$ cat src/rtl/mult_pkg.sv
// Shared definitions for the iterative HI/LO multiplier.
// The hazard unit also reads MULT_LATENCY to size its multiply stall.
package mult_pkg;

  typedef enum logic [1:0] {
    IDLE = 2'd0,
    BUSY = 2'd1,
    SIGN = 2'd2
  } multState_t;

  localparam int MULT_STEPS   = 32;
  localparam int MULT_LATENCY = 33;

endpackage

$ cat src/rtl/mult_datapath.sv
// Radix-2 shift-add datapath for mult_unit: operand magnitudes, the
// (WIDTH+1)-bit add/shift step and the final sign correction of the product.
module mult_datapath
  import mult_pkg::*;
#(
  parameter int WIDTH = 32
) (
  input  logic               clk,
  input  logic               reset,
  input  logic               load,
  input  logic               step,
  input  logic               is_signed,
  input  logic [WIDTH-1:0]   a,
  input  logic [WIDTH-1:0]   b,
  output logic [2*WIDTH-1:0] product
);

  logic [WIDTH-1:0]   mcandReg;
  logic [WIDTH-1:0]   mplierReg;
  logic [2*WIDTH-1:0] accReg;
  logic               negReg;

  logic [WIDTH-1:0]   aMag;
  logic [WIDTH-1:0]   bMag;
  logic [WIDTH:0]     stepSum;

  // The most negative operand negates to itself, which is its correct
  // magnitude when read as unsigned.
  always_comb begin
    aMag    = (is_signed && a[WIDTH-1]) ? -a : a;
    bMag    = (is_signed && b[WIDTH-1]) ? -b : b;
    stepSum = {1'b0, accReg[2*WIDTH-1:WIDTH]}
            + {1'b0, (mplierReg[0] ? mcandReg : {WIDTH{1'b0}})};
  end

  always_ff @(posedge clk or negedge reset) begin
    if (!reset) begin
      mcandReg  <= '0;
      mplierReg <= '0;
      accReg    <= '0;
      negReg    <= 1'b0;
    end else if (load) begin
      mcandReg  <= aMag;
      mplierReg <= bMag;
      accReg    <= '0;
      negReg    <= is_signed & (a[WIDTH-1] ^ b[WIDTH-1]);
    end else if (step) begin
      // {carry, acc, mplier} >> 1; after WIDTH steps acc holds the product
      accReg    <= {stepSum, accReg[WIDTH-1:1]};
      mplierReg <= {accReg[0], mplierReg[WIDTH-1:1]};
    end
  end

  assign product = negReg ? -accReg : accReg;

endmodule

$ cat src/rtl/mult_unit.sv
// MULT/MULTU unit with HI/LO registers: FSM, step counter and result
// registers, driving mult_datapath. Product appears 33 cycles after start.
module mult_unit
  import mult_pkg::*;
#(
  parameter int WIDTH = 32
) (
  input  logic             clk,
  input  logic             reset,
  input  logic             start,
  input  logic             is_signed,
  input  logic [WIDTH-1:0] a,
  input  logic [WIDTH-1:0] b,
  input  logic             hi_we,
  input  logic             lo_we,
  input  logic [WIDTH-1:0] wdata,
  output logic             busy,
  output logic             done,
  output logic [WIDTH-1:0] hi,
  output logic [WIDTH-1:0] lo
);

  localparam int CW = $clog2(WIDTH);
  localparam logic [CW-1:0] LAST_STEP = CW'(WIDTH - 1);

  multState_t         stateReg, stateNext;
  logic [CW-1:0]      countReg, countNext;
  logic               doneReg, doneNext;
  logic [WIDTH-1:0]   hiReg, loReg;

  logic               load;
  logic               step;
  logic               writeProduct;
  logic [2*WIDTH-1:0] product;

  mult_datapath #(.WIDTH(WIDTH)) datapath (
    .clk      (clk),
    .reset    (reset),
    .load     (load),
    .step     (step),
    .is_signed(is_signed),
    .a        (a),
    .b        (b),
    .product  (product)
  );

  always_ff @(posedge clk or negedge reset) begin
    if (!reset) begin
      stateReg <= IDLE;
      countReg <= '0;
      doneReg  <= 1'b0;
    end else begin
      stateReg <= stateNext;
      countReg <= countNext;
      doneReg  <= doneNext;
    end
  end

  // A start in any state wins: it aborts an operation in flight, including
  // one in SIGN, so the aborted product never reaches HI/LO.
  always_comb begin
    stateNext    = stateReg;
    countNext    = countReg;
    doneNext     = 1'b0;
    load         = 1'b0;
    step         = 1'b0;
    writeProduct = 1'b0;
    if (start) begin
      load      = 1'b1;
      countNext = '0;
      stateNext = BUSY;
    end else begin
      case (stateReg)
        IDLE: ;
        BUSY: begin
          step      = 1'b1;
          countNext = countReg + 1'b1;
          if (countReg == LAST_STEP) stateNext = SIGN;
        end
        SIGN: begin
          writeProduct = 1'b1;
          doneNext     = 1'b1;
          stateNext    = IDLE;
        end
        default: stateNext = IDLE;
      endcase
    end
  end

  // The product has priority over a coincident MTHI/MTLO write.
  always_ff @(posedge clk or negedge reset) begin
    if (!reset) begin
      hiReg <= '0;
      loReg <= '0;
    end else begin
      if (writeProduct)  hiReg <= product[2*WIDTH-1:WIDTH];
      else if (hi_we)    hiReg <= wdata;
      if (writeProduct)  loReg <= product[WIDTH-1:0];
      else if (lo_we)    loReg <= wdata;
    end
  end

  assign busy = (stateReg != IDLE);
  assign done = doneReg;
  assign hi   = hiReg;
  assign lo   = loReg;

endmodule

$ cat config.mk
export PLATFORM = asap7
export DESIGN_NAME = mult_unit
export DESIGN_NICKNAME = d
export VERILOG_FILES = /design/src/rtl/mult_pkg.sv /design/src/rtl/mult_datapath.sv /design/src/rtl/mult_unit.sv
export SDC_FILE = /design/constraint.sdc
export NUM_CORES = 1
export LEC_CHECK = 0
export BUFFER_PORTS_ARGS = -buffer_cell BUFx2_ASAP7_75t_R
export CAP_MARGIN = 15
export CELL_PAD_IN_SITES_DETAIL_PLACEMENT = 1
export CELL_PAD_IN_SITES_GLOBAL_PLACEMENT = 2
export CORE_UTILIZATION = 41
export CORNER = TC
export CTS_CLUSTER_DIAMETER = 20
export CTS_CLUSTER_SIZE = 10
export DETAILED_ROUTE_END_ITERATION = 16
export GPL_ROUTABILITY_DRIVEN = 1
export GPL_TIMING_DRIVEN = 0
export MAX_ROUTING_LAYER = M5
export PLACE_DENSITY_LB_ADDON = 0.25
export SLEW_MARGIN = 20
export SYNTH_ARGS = -nofsm -noshare
export SYNTH_HDL_FRONTEND = slang
export SYNTH_HIERARCHICAL = 1
export SYNTH_MINIMUM_KEEP_SIZE = 0
export SYNTH_SLANG_ARGS = --single-unit
$ cat constraint.sdc
# times in ps, capacitances in fF
create_clock -name clk -period 630 [get_ports clk]
set_input_delay 126 -clock clk [delete_from_list [all_inputs] [get_ports clk]]
set_output_delay 126 -clock clk [all_outputs]
set_load 2 [all_outputs]
==> results of run 1 <==
==> power by group through the flow <==
stage / logic, µW / registers (µW) / clock network, µW
2_1_floorplan: 384 / 366 / 0
3_3_place_gp: 468 / 372 / 0
3_5_place_dp: 475 / 371 / 0
4_1_cts: 476 / 366 / 414
5_1_grt: 498 / 369 / 426
6_report: 476 / 366 / 408
==> layout by cell type, fill, tap and decap left out, types with 6 or more instances in the layout <==
cell         count
BUFx2          297
DFFASRHQNx1    201
TIEHIx1        201
AO21x1         179
OA21x2         149
INVx1          145
NAND2x1        128
XNOR2x2         94
AND2x2          92
NOR2x1          90
OR4x1           74
OA211x2         70
XOR2x2          60
AND3x1          58
OR3x1           48
AND4x1          38
OAI21x1         27
OR2x2           24
AOI211x1        22
BUFx16f         21
OAI22x1         19
AO221x1         16
AOI21x1         13
OR5x1           12
AND5x1          12
AO32x1          10
BUFx3            9
AO31x2           8
NAND3x1          8
BUFx6f           6
OA22x2           6
==> metal layers <==
layer  track usage  up-vias  routed length (µm)
M1               -     6814                   -
M2           0.272    10503                2670
M3           0.244      874                3240
M4          0.0182      100                 451
M5          0.0183        0                 132
M6               -        0                   0
M7               -        -                   0
==> kinds of logic after synthesis <==
group | after synthesis | synth area share
flip-flops | 201 | 0.323
adder cells (fa/ha/maj) | 5 | 0.00309
other | 2 | 0.000371
AO/OA/AOI/OAI | 539 | 0.256
buffers and inverters | 295 | 0.0767
XOR/XNOR | 154 | 0.105
AND/OR/NAND/NOR | 592 | 0.236
==> final cells by class <==
cell class / instances / area, µm²
Fill cell: 3821 / 298
Multi-Input combinational cell: 1290 / 141
Sequential cell: 201 / 76.2
Timing Repair Buffer: 168 / 13.1
Buffer: 147 / 11.5
Tie cell: 201 / 8.79
Clock buffer: 25 / 7.33
Inverter: 147 / 6.53
Tap cell: 176 / 5.13
Clock inverter: 2 / 0.700
==> final timing paths <==
path	depth (start not counted)	slack, ps	to	start
max reg2reg	13	39	datapath/accReg[63]	datapath/mplierReg[0]
min in group clk	3	58	datapath/mcandReg[23]	a[23]
min	1	32	datapath/mplierReg[10]	reset
max in group asynchronous	3	401	hi[12]	reset
min reg2reg	2	71	datapath/mplierReg[31]	datapath/mplierReg[31]
max	13	39	datapath/accReg[63]	datapath/mplierReg[0]
==> metrics by stage <==
stage | cells | instance area [µm²]
floorplan | 1987 | 244
global placement | 2329 | 262
detailed placement | 2331 | 262
CTS | 2358 | 271
global route | 2357 | 270
finish | 2357 | 270
==> sequential cells by signal, indices dropped and copies added (netlist names) <==
name,cells
countReg,5
datapath/accReg,64
datapath/mcandReg,32
datapath/mplierReg,32
datapath/negReg,1
done,1
hi,32
lo,32
stateReg,2
==> flow_metrics.py, run 1 <==
metrics = {
    "finish": {
        "layout-drive-gt1-share": 0.396,
        "areaGrowthSynthToFinish_pct": 14.8,
        "fin_util": 0.476,
        "diodes": 0,
        "finalNetCount": 2283,
    },
    "yosys": {
        "seq_area_frac_synth": 0.323,
        "synth_top_area_cell": "DFFASRHQNx1",
        "yosysMostFrequentCell": "DFFASRHQNx1",
        "ys_types": 44,
        "ys_warn_count": 33,
        "syn-cell-area_um2": 236,
        "synthTopCellsByCount": "201 x DFFASRHQNx1, 179 x AO21x1, 149 x OA21x2, 145 x INVx1, 132 x BUFx2",
        "synth_top_area_share": 0.323,
        "synthFlopType": "DFFASRHQNx1",
        "synth-seq-cells": 201,
        "syn_inst": 1788,
        "avgSynthCellArea_um2": 0.132,
        "async_flop_share": 1.00,
        "synthTopCellsByArea": "DFFASRHQNx1 32%, AO21x1 6.6%, OA21x2 6.5%, XNOR2x2 6.4%, NAND2x1 4.8%",
    },
    "sta": {
        "timing.fmax_ghz": 1.69,
        "period_share": 0.939,
        "worst_clock_skew_ps": 11.8,
        "fin_ws_ps": 38.6,
        "fin_hold_ws_ps": 31.8,
        "rsz0062_at_grt": "false",
        "slew_headroom": 0.499,
        "period_minus_slack_ps": 591,
        "tns_ps": 0,
        "worst_pin_slew_ps": 160,
        "finalSetupViolCount": 0,
        "drv_slew": 0,
        "hold_viol": 0,
    },
    "global_route": {
        "grt_pass1_wl_um": 9710,
        "grt_max_degree": 80,
        "grt_pass1_vias": 17036,
        "gr-total-overflow": 0,
        "grt_usage": 0.149,
    },
    "route": {
        "avgViaCountPerCell": 7.76,
        "avgRoutedWirePerCell_um": 2.76,
        "vias": 18291,
        "drt_wl_total_um": 6500,
        "drt_iter0_drc": 447,
        "drc_errors": 0,
        "drt-pass1-iter-count": 4,
        "drtAntennaViolNets": 0,
    },
    "critical_path": {
        "critPathLaunchType": "register",
        "crit_type": "reg -> reg",
        "crit_chain": "BUFx2, BUFx2, OR3x1, INVx1, FAx1, OR3x1, AND2x2, AO21x1, AND3x1, OA21x2, OA21x2, OR5x1, AOI221x1",
        "crit_family": "simple AND/OR/NAND/NOR gates",
        "required_ps": 700,
        "critPathBufInv": 3,
        "worst-path-max-fanout": 19,
        "endpoint_kind": "register",
        "arrival_ps": 661,
        "crit_path_top_delay_cell": "DFFASRHQNx1",
        "cp_slowest_stage_delay_ps": 73,
    },
    "die": {
        "dieArea_um2": 674,
        "row_count": 88,
        "initial_core_util": 0.414,
        "die_w_um": 26.0,
        "die_y_um": 26.0,
        "core_area_um2": 568,
        "ios": 168,
    },
    "clock_network": {
        "post_cts_resized": 0,
        "tritoncts": "built",
        "path_clk_slew_ps": 11,
        "clk_path_buf_depth": 3,
        "cts_buffers": 24,
        "cts_setup_buffers": 0,
        "insertion_delay_ps": 97,
        "cts_sinks": 201,
        "cts_hold_buf": 0,
        "cts_root_buffer": "BUFx8",
        "cts_max_level": 1,
    },
    "power_and_ir_drop": {
        "swShare": 0.350,
        "p_leak_uw": 0.197,
        "p_clk_frac": 0.327,
        "peakVddDrop_mv": 2.19,
        "comb_power_share": 0.381,
        "power_uw": 1250,
        "seqPwrFrac": 0.293,
        "p_int_uw": 812,
        "p_per_area_nw_per_um2": 4630,
        "p_switching_uw": 438,
    },
    "placed_design": {
        "place_ws_ps": 9.45,
        "portBuffers": 166,
        "hpwl_um": 5230,
        "place_congestion": 0.675,
    },
    "run": {
        "cap_violations": 0,
    },
    "run_status": {
        "status": "complete, no violations",
    },
    "worst_hold_path": {
        "min_path_type": "in -> async",
    },
}
(Power assumes the default switching activity.)
==> inputs of run 2 (changes only) <==
- CTS_BUF_LIST: unset -> BUFx2_ASAP7_75t_R BUFx4_ASAP7_75t_R BUFx8_ASAP7_75t_R
- MAX_ROUTING_LAYER: M5 -> unset
- PLACE_DENSITY_LB_ADDON: 0.25 -> 0.12
==> flow_metrics.py, run 2 (same netlist as run 1, synthesis figures left out) <==
metrics = {
    "run_status": {
        "status": "complete, no violations",
    },
    "placed_design": {
        "place_area_um2": 262,
        "hpwl_um": 5310,
        "place_congestion": 0.586,
        "portBuffers": 166,
    },
    "critical_path": {
        "endpoint_kind": "register",
        "crit_family": "simple AND/OR/NAND/NOR gates",
        "arrival_ps": 658,
        "critPathBufInv": 3,
        "required_ps": 693,
        "crit_chain": "BUFx2, BUFx2, OR3x1, INVx1, FAx1, OR3x1, AND2x2, AO21x1, AND3x1, OA21x2, OA21x2, OR5x1, AOI221x1",
        "worst-path-max-fanout": 19,
        "crit_path_top_delay_cell": "DFFASRHQNx1",
        "critPathLaunchType": "register",
        "cp_slowest_stage_delay_ps": 72,
        "crit_type": "reg -> reg",
    },
    "finish": {
        "diodes": 0,
        "areaGrowthSynthToFinish_pct": 13.4,
        "finalNetCount": 2283,
        "largest-register": "datapath/accReg",
        "final_cell_area_um2": 267,
        "layout-drive-gt1-share": 0.396,
        "most-common-layout-cells": "297 x BUFx2, 201 x DFFASRHQNx1, 201 x TIEHIx1, 179 x AO21x1, 149 x OA21x2",
        "largest_reg_flops": 64,
        "layout_commonest_cell": "BUFx2",
    },
    "route": {
        "dr_wl_m3_um": 3310,
        "drc_errors": 0,
        "drtAntennaViolNets": 0,
        "wl_m2_um": 2650,
        "avgViaCountPerCell": 7.77,
        "drt-pass1-iter-count": 4,
        "drt_iter0_drc": 409,
        "route.m4.wl_um": 458,
        "avgRoutedWirePerCell_um": 2.79,
        "drt_wl_total_um": 6570,
        "vias": 18309,
    },
    "clock_network": {
        "cts_hold_buf": 0,
        "clk_path_buf_depth": 3,
        "cts_sinks": 201,
        "insertion_delay_ps": 86,
        "cts_setup_buffers": 0,
        "tritoncts": "built",
        "cts_root_buffer": "BUFx8",
        "cts_buffers": 24,
        "cts_max_level": 1,
        "path_clk_slew_ps": 15,
    },
    "worst_hold_path": {
        "min_path_type": "in -> async",
    },
    "die": {
        "dieArea_um2": 674,
        "die_y_um": 26.0,
        "die_w_um": 26.0,
        "core_area_um2": 568,
        "initial_core_util": 0.414,
        "row_count": 88,
        "ios": 168,
    },
    "sta": {
        "worst_clock_skew_ps": 7.89,
        "worst_pin_slew_ps": 164,
        "timing.fmax_ghz": 1.68,
        "rsz0062_at_grt": "false",
        "period_share": 0.944,
        "drv_slew": 0,
        "slew_headroom": 0.488,
        "finalSetupViolCount": 0,
        "period_minus_slack_ps": 595,
        "tns_ps": 0,
        "hold_viol": 0,
    },
    "run": {
        "cap_violations": 0,
    },
    "global_route": {
        "grt_pass1_wl_um": 9730,
        "grt_usage": 0.115,
        "grt_max_degree": 74,
        "grt_pass1_vias": 16875,
        "gr-total-overflow": 0,
    },
    "power_and_ir_drop": {
        "p_per_area_nw_per_um2": 4140,
        "p_leak_uw": 0.192,
        "peakVddDrop_mv": 1.48,
    },
}
## run 2: area by class of cell
cell class	count	area, µm²
Clock inverter	2	0.408
Multi-Input combinational cell	1290	141
Fill cell	3837	301
Tie cell	201	8.79
Timing Repair Buffer	168	13.1
Tap cell	176	5.13
Sequential cell	201	76.2
Inverter	147	6.53
Buffer	147	11.5
Clock buffer	25	4.27
## run 2: worst paths after layout
path / slack (ps) / cells past startpoint / startpoint / endpoint
min in group clk: 67 / 2 / b[0] / datapath/mplierReg[0]
hold reg to reg: 70 / 2 / datapath/mplierReg[31] / datapath/mplierReg[31]
setup reg to reg: 35 / 13 / datapath/mplierReg[0] / datapath/accReg[63]
hold / removal: 44 / 1 / reset / datapath/mplierReg[10]
setup / recovery: 35 / 13 / datapath/mplierReg[0] / datapath/accReg[63]
max in group asynchronous: 404 / 3 / reset / hi[10]
## run 2: per-stage QoR
stage / hold WS, ps / utilization / total power [µW] / instances / setup slack (ps)
2_1_floorplan: 64.1 / - / 750 / 1987 / 88.8
3_3_place_gp: 70.0 / 0.460 / 841 / 2329 / 13.9
3_5_place_dp: 70.3 / 0.462 / 846 / 2331 / 11.6
4_1_cts: 40.0 / 0.470 / 1110 / 2358 / 5.08
5_1_grt: 36.9 / 0.470 / 1150 / 2357 / 11.9
6_report: 44.4 / 0.470 / 1110 / 2357 / 35.3
## run 2: metal layers
layer  up-vias  track usage  share of wire
M1        6814            -              -
M2       10494        0.270           0.40
M3         905        0.248           0.50
M4          96       0.0193          0.070
M5           0       0.0199          0.021
M6           0            0              0
M7           -            0              0
## run 2: where the power goes
group,internal [µW],switching (µW)
clock network,132,132
logic,230,246
registers,333,31.9
## run 2: repair_timing
item,in CTS,in global routing
resized for setup,0,0
hold endpoints to repair,0,0
setup endpoints to repair,0,3
==> inputs of run 3 (changes only) <==
- CORE_UTILIZATION: 41 -> 35
- SKIP_LAST_GASP: unset -> 1
==> flow_metrics.py, run 3 (same netlist as run 1, synthesis figures left out) <==
metrics = {
    "global_route": {
        "grt_pass1_wl_um": 10100,
        "m4_usage": 0.0177,
        "grt_usage": 0.102,
        "grt_use_m2": 0.248,
        "grt_max_degree": 73,
        "gr-total-overflow": 0,
        "grt_pass1_vias": 16917,
        "m3_usage": 0.216,
        "top_usage_layer": "M2",
    },
    "critical_path": {
        "r2r_cells": 14,
        "crit_path_top_delay_cell": "DFFASRHQNx1",
        "required_ps": 695,
        "worst-path-max-fanout": 19,
        "crit_chain": "BUFx2, BUFx3, OR3x1, INVx1, FAx1, BUFx3, OAI21x1, AOI22x1, AO21x1, AND3x1, OA21x2, OA21x2, OR5x1, AOI221x1",
        "timing.rr.end": "datapath/accReg[63]",
        "crit_type": "reg -> reg",
        "endpoint_kind": "register",
        "critPathLaunchType": "register",
        "r2r_setup_slack_ps": 45,
        "r2r-start": "datapath/mplierReg[0]",
        "cp_slowest_stage_delay_ps": 75,
        "arrival_ps": 649,
    },
    "die": {
        "die_w_um": 27.9,
        "core_area_um2": 663,
        "die_y_um": 27.9,
        "row_count": 95,
        "ios": 168,
        "initial_core_util": 0.355,
        "dieArea_um2": 781,
    },
    "route": {
        "avgViaCountPerCell": 7.52,
        "drt_wl_total_um": 6810,
        "drt_iter0_drc": 383,
        "avgRoutedWirePerCell_um": 2.81,
        "drtAntennaViolNets": 0,
        "drt-pass1-iter-count": 5,
        "drc_errors": 0,
        "vias": 18213,
    },
    "placed_design": {
        "hpwl_um": 5470,
        "place_ws_ps": 0.997,
        "place_congestion": 0.592,
        "portBuffers": 166,
        "placedCellCount": 2393,
    },
    "sta": {
        "rsz0062_at_grt": "false",
        "tns_ps": 0,
        "fin_hold_ws_ps": 38.1,
        "hold_viol": 0,
        "worst_clock_skew_ps": 7.94,
        "timing.fmax_ghz": 1.71,
        "period_share": 0.928,
        "drv_slew": 0,
        "slew_headroom": 0.382,
        "finalSetupViolCount": 0,
        "fin_ws_ps": 45.3,
        "period_minus_slack_ps": 585,
        "worst_pin_slew_ps": 198,
    },
    "clock_network": {
        "cts_hold_buf": 0,
        "cts_buffers": 24,
        "clk_path_buf_depth": 3,
        "cts_sinks": 201,
        "insertion_delay_ps": 87,
        "tritoncts": "built",
        "cts_root_buffer": "BUFx8",
        "cts_max_level": 1,
        "path_clk_slew_ps": 18,
    },
    "finish": {
        "largest_reg_flops": 64,
        "diodes": 0,
        "finalNetCount": 2285,
        "layout-drive-gt1-share": 0.397,
        "areaGrowthSynthToFinish_pct": 14.3,
        "layout_commonest_cell": "BUFx2",
        "largest-register": "datapath/accReg",
        "instances_no_fill": 2421,
        "most-common-layout-cells": "296 x BUFx2, 201 x DFFASRHQNx1, 201 x TIEHIx1, 179 x AO21x1, 149 x OA21x2",
    },
    "run": {
        "cap_violations": 0,
    },
    "power_and_ir_drop": {
        "peakVddDrop_mv": 1.27,
        "p_per_area_nw_per_um2": 4130,
        "p_leak_uw": 0.192,
    },
    "run_status": {
        "status": "complete, no violations",
    },
    "worst_hold_path": {
        "min_path_type": "in -> async",
    },
}
==> run 3: changes by cell type in the layout (fill, tap and decap cells not counted), sizes merged <==
cell | previous run | this run
CKINVDC | 1 | 2
BUF | 340 | 342
INV | 148 | 147
==> run 3: worst max-delay path by stage <==
stage / start / to / cells past startpoint
floorplan: datapath/mplierReg[0] / datapath/accReg[63] / 14
global placement: datapath/mplierReg[0] / datapath/accReg[63] / 14
detailed placement: datapath/mplierReg[0] / datapath/accReg[63] / 14
CTS: datapath/mplierReg[0] / datapath/accReg[55] / 14
global route: datapath/mplierReg[0] / datapath/accReg[63] / 14
finish: datapath/mplierReg[0] / datapath/accReg[63] / 14
==> run 3: worst max-delay path, delay by kind of cell (launching register included) <==
| family | cells | cell delay (ps) |
|---|---|---|
| compound gates | 6 | 160 |
| fa+ha+maj | 1 | 38 |
| flops | 1 | 75 |
| simple gates | 3 | 119 |
| buf+inv | 4 | 162 |
==> run 3: cell type report <==
type / count / area, µm²
clock inverter: 2 / 0.671
tap: 238 / 6.94
buffer: 147 / 11.5
sequential: 201 / 76.2
clock buffer: 25 / 4.27
inverter: 147 / 6.53
tie: 201 / 8.79
fill: 4277 / 394
multi-input combinational: 1290 / 141
timing repair buffer: 170 / 13.3
==> run 3: what timing repair did <==
| action | in CTS | in global routing |
|---|---|---|
| pin swaps | 1 | 1 |
| setup buffers | 0 | 2 |
| setup endpoints to repair | 2 | 4 |
| resized for setup | 0 | 1 |
==> run 3: layer usage <==
layer | vias up | wire (µm)
M7 | - | 0
M1 | 6818 | -
M2 | 10542 | 2890
M5 | 0 | 116
M4 | 111 | 413
M3 | 742 | 3390
M6 | 0 | 0
==> run 3: per-stage QoR <==
step	util	total power [µW]	instance area, µm²
2_1_floorplan	-	750	244
6_report	0.406	1110	269
3_3_place_gp	0.397	844	263
5_1_grt	0.406	1160	269
3_5_place_dp	0.398	848	264
4_1_cts	0.406	1120	269
==> run 3: where the power goes <==
group	total (µW)	internal [µW]	switching, µW
combinational	478	231	247
sequential	365	333	31.9
clock	271	133	137
total	1110	697	416
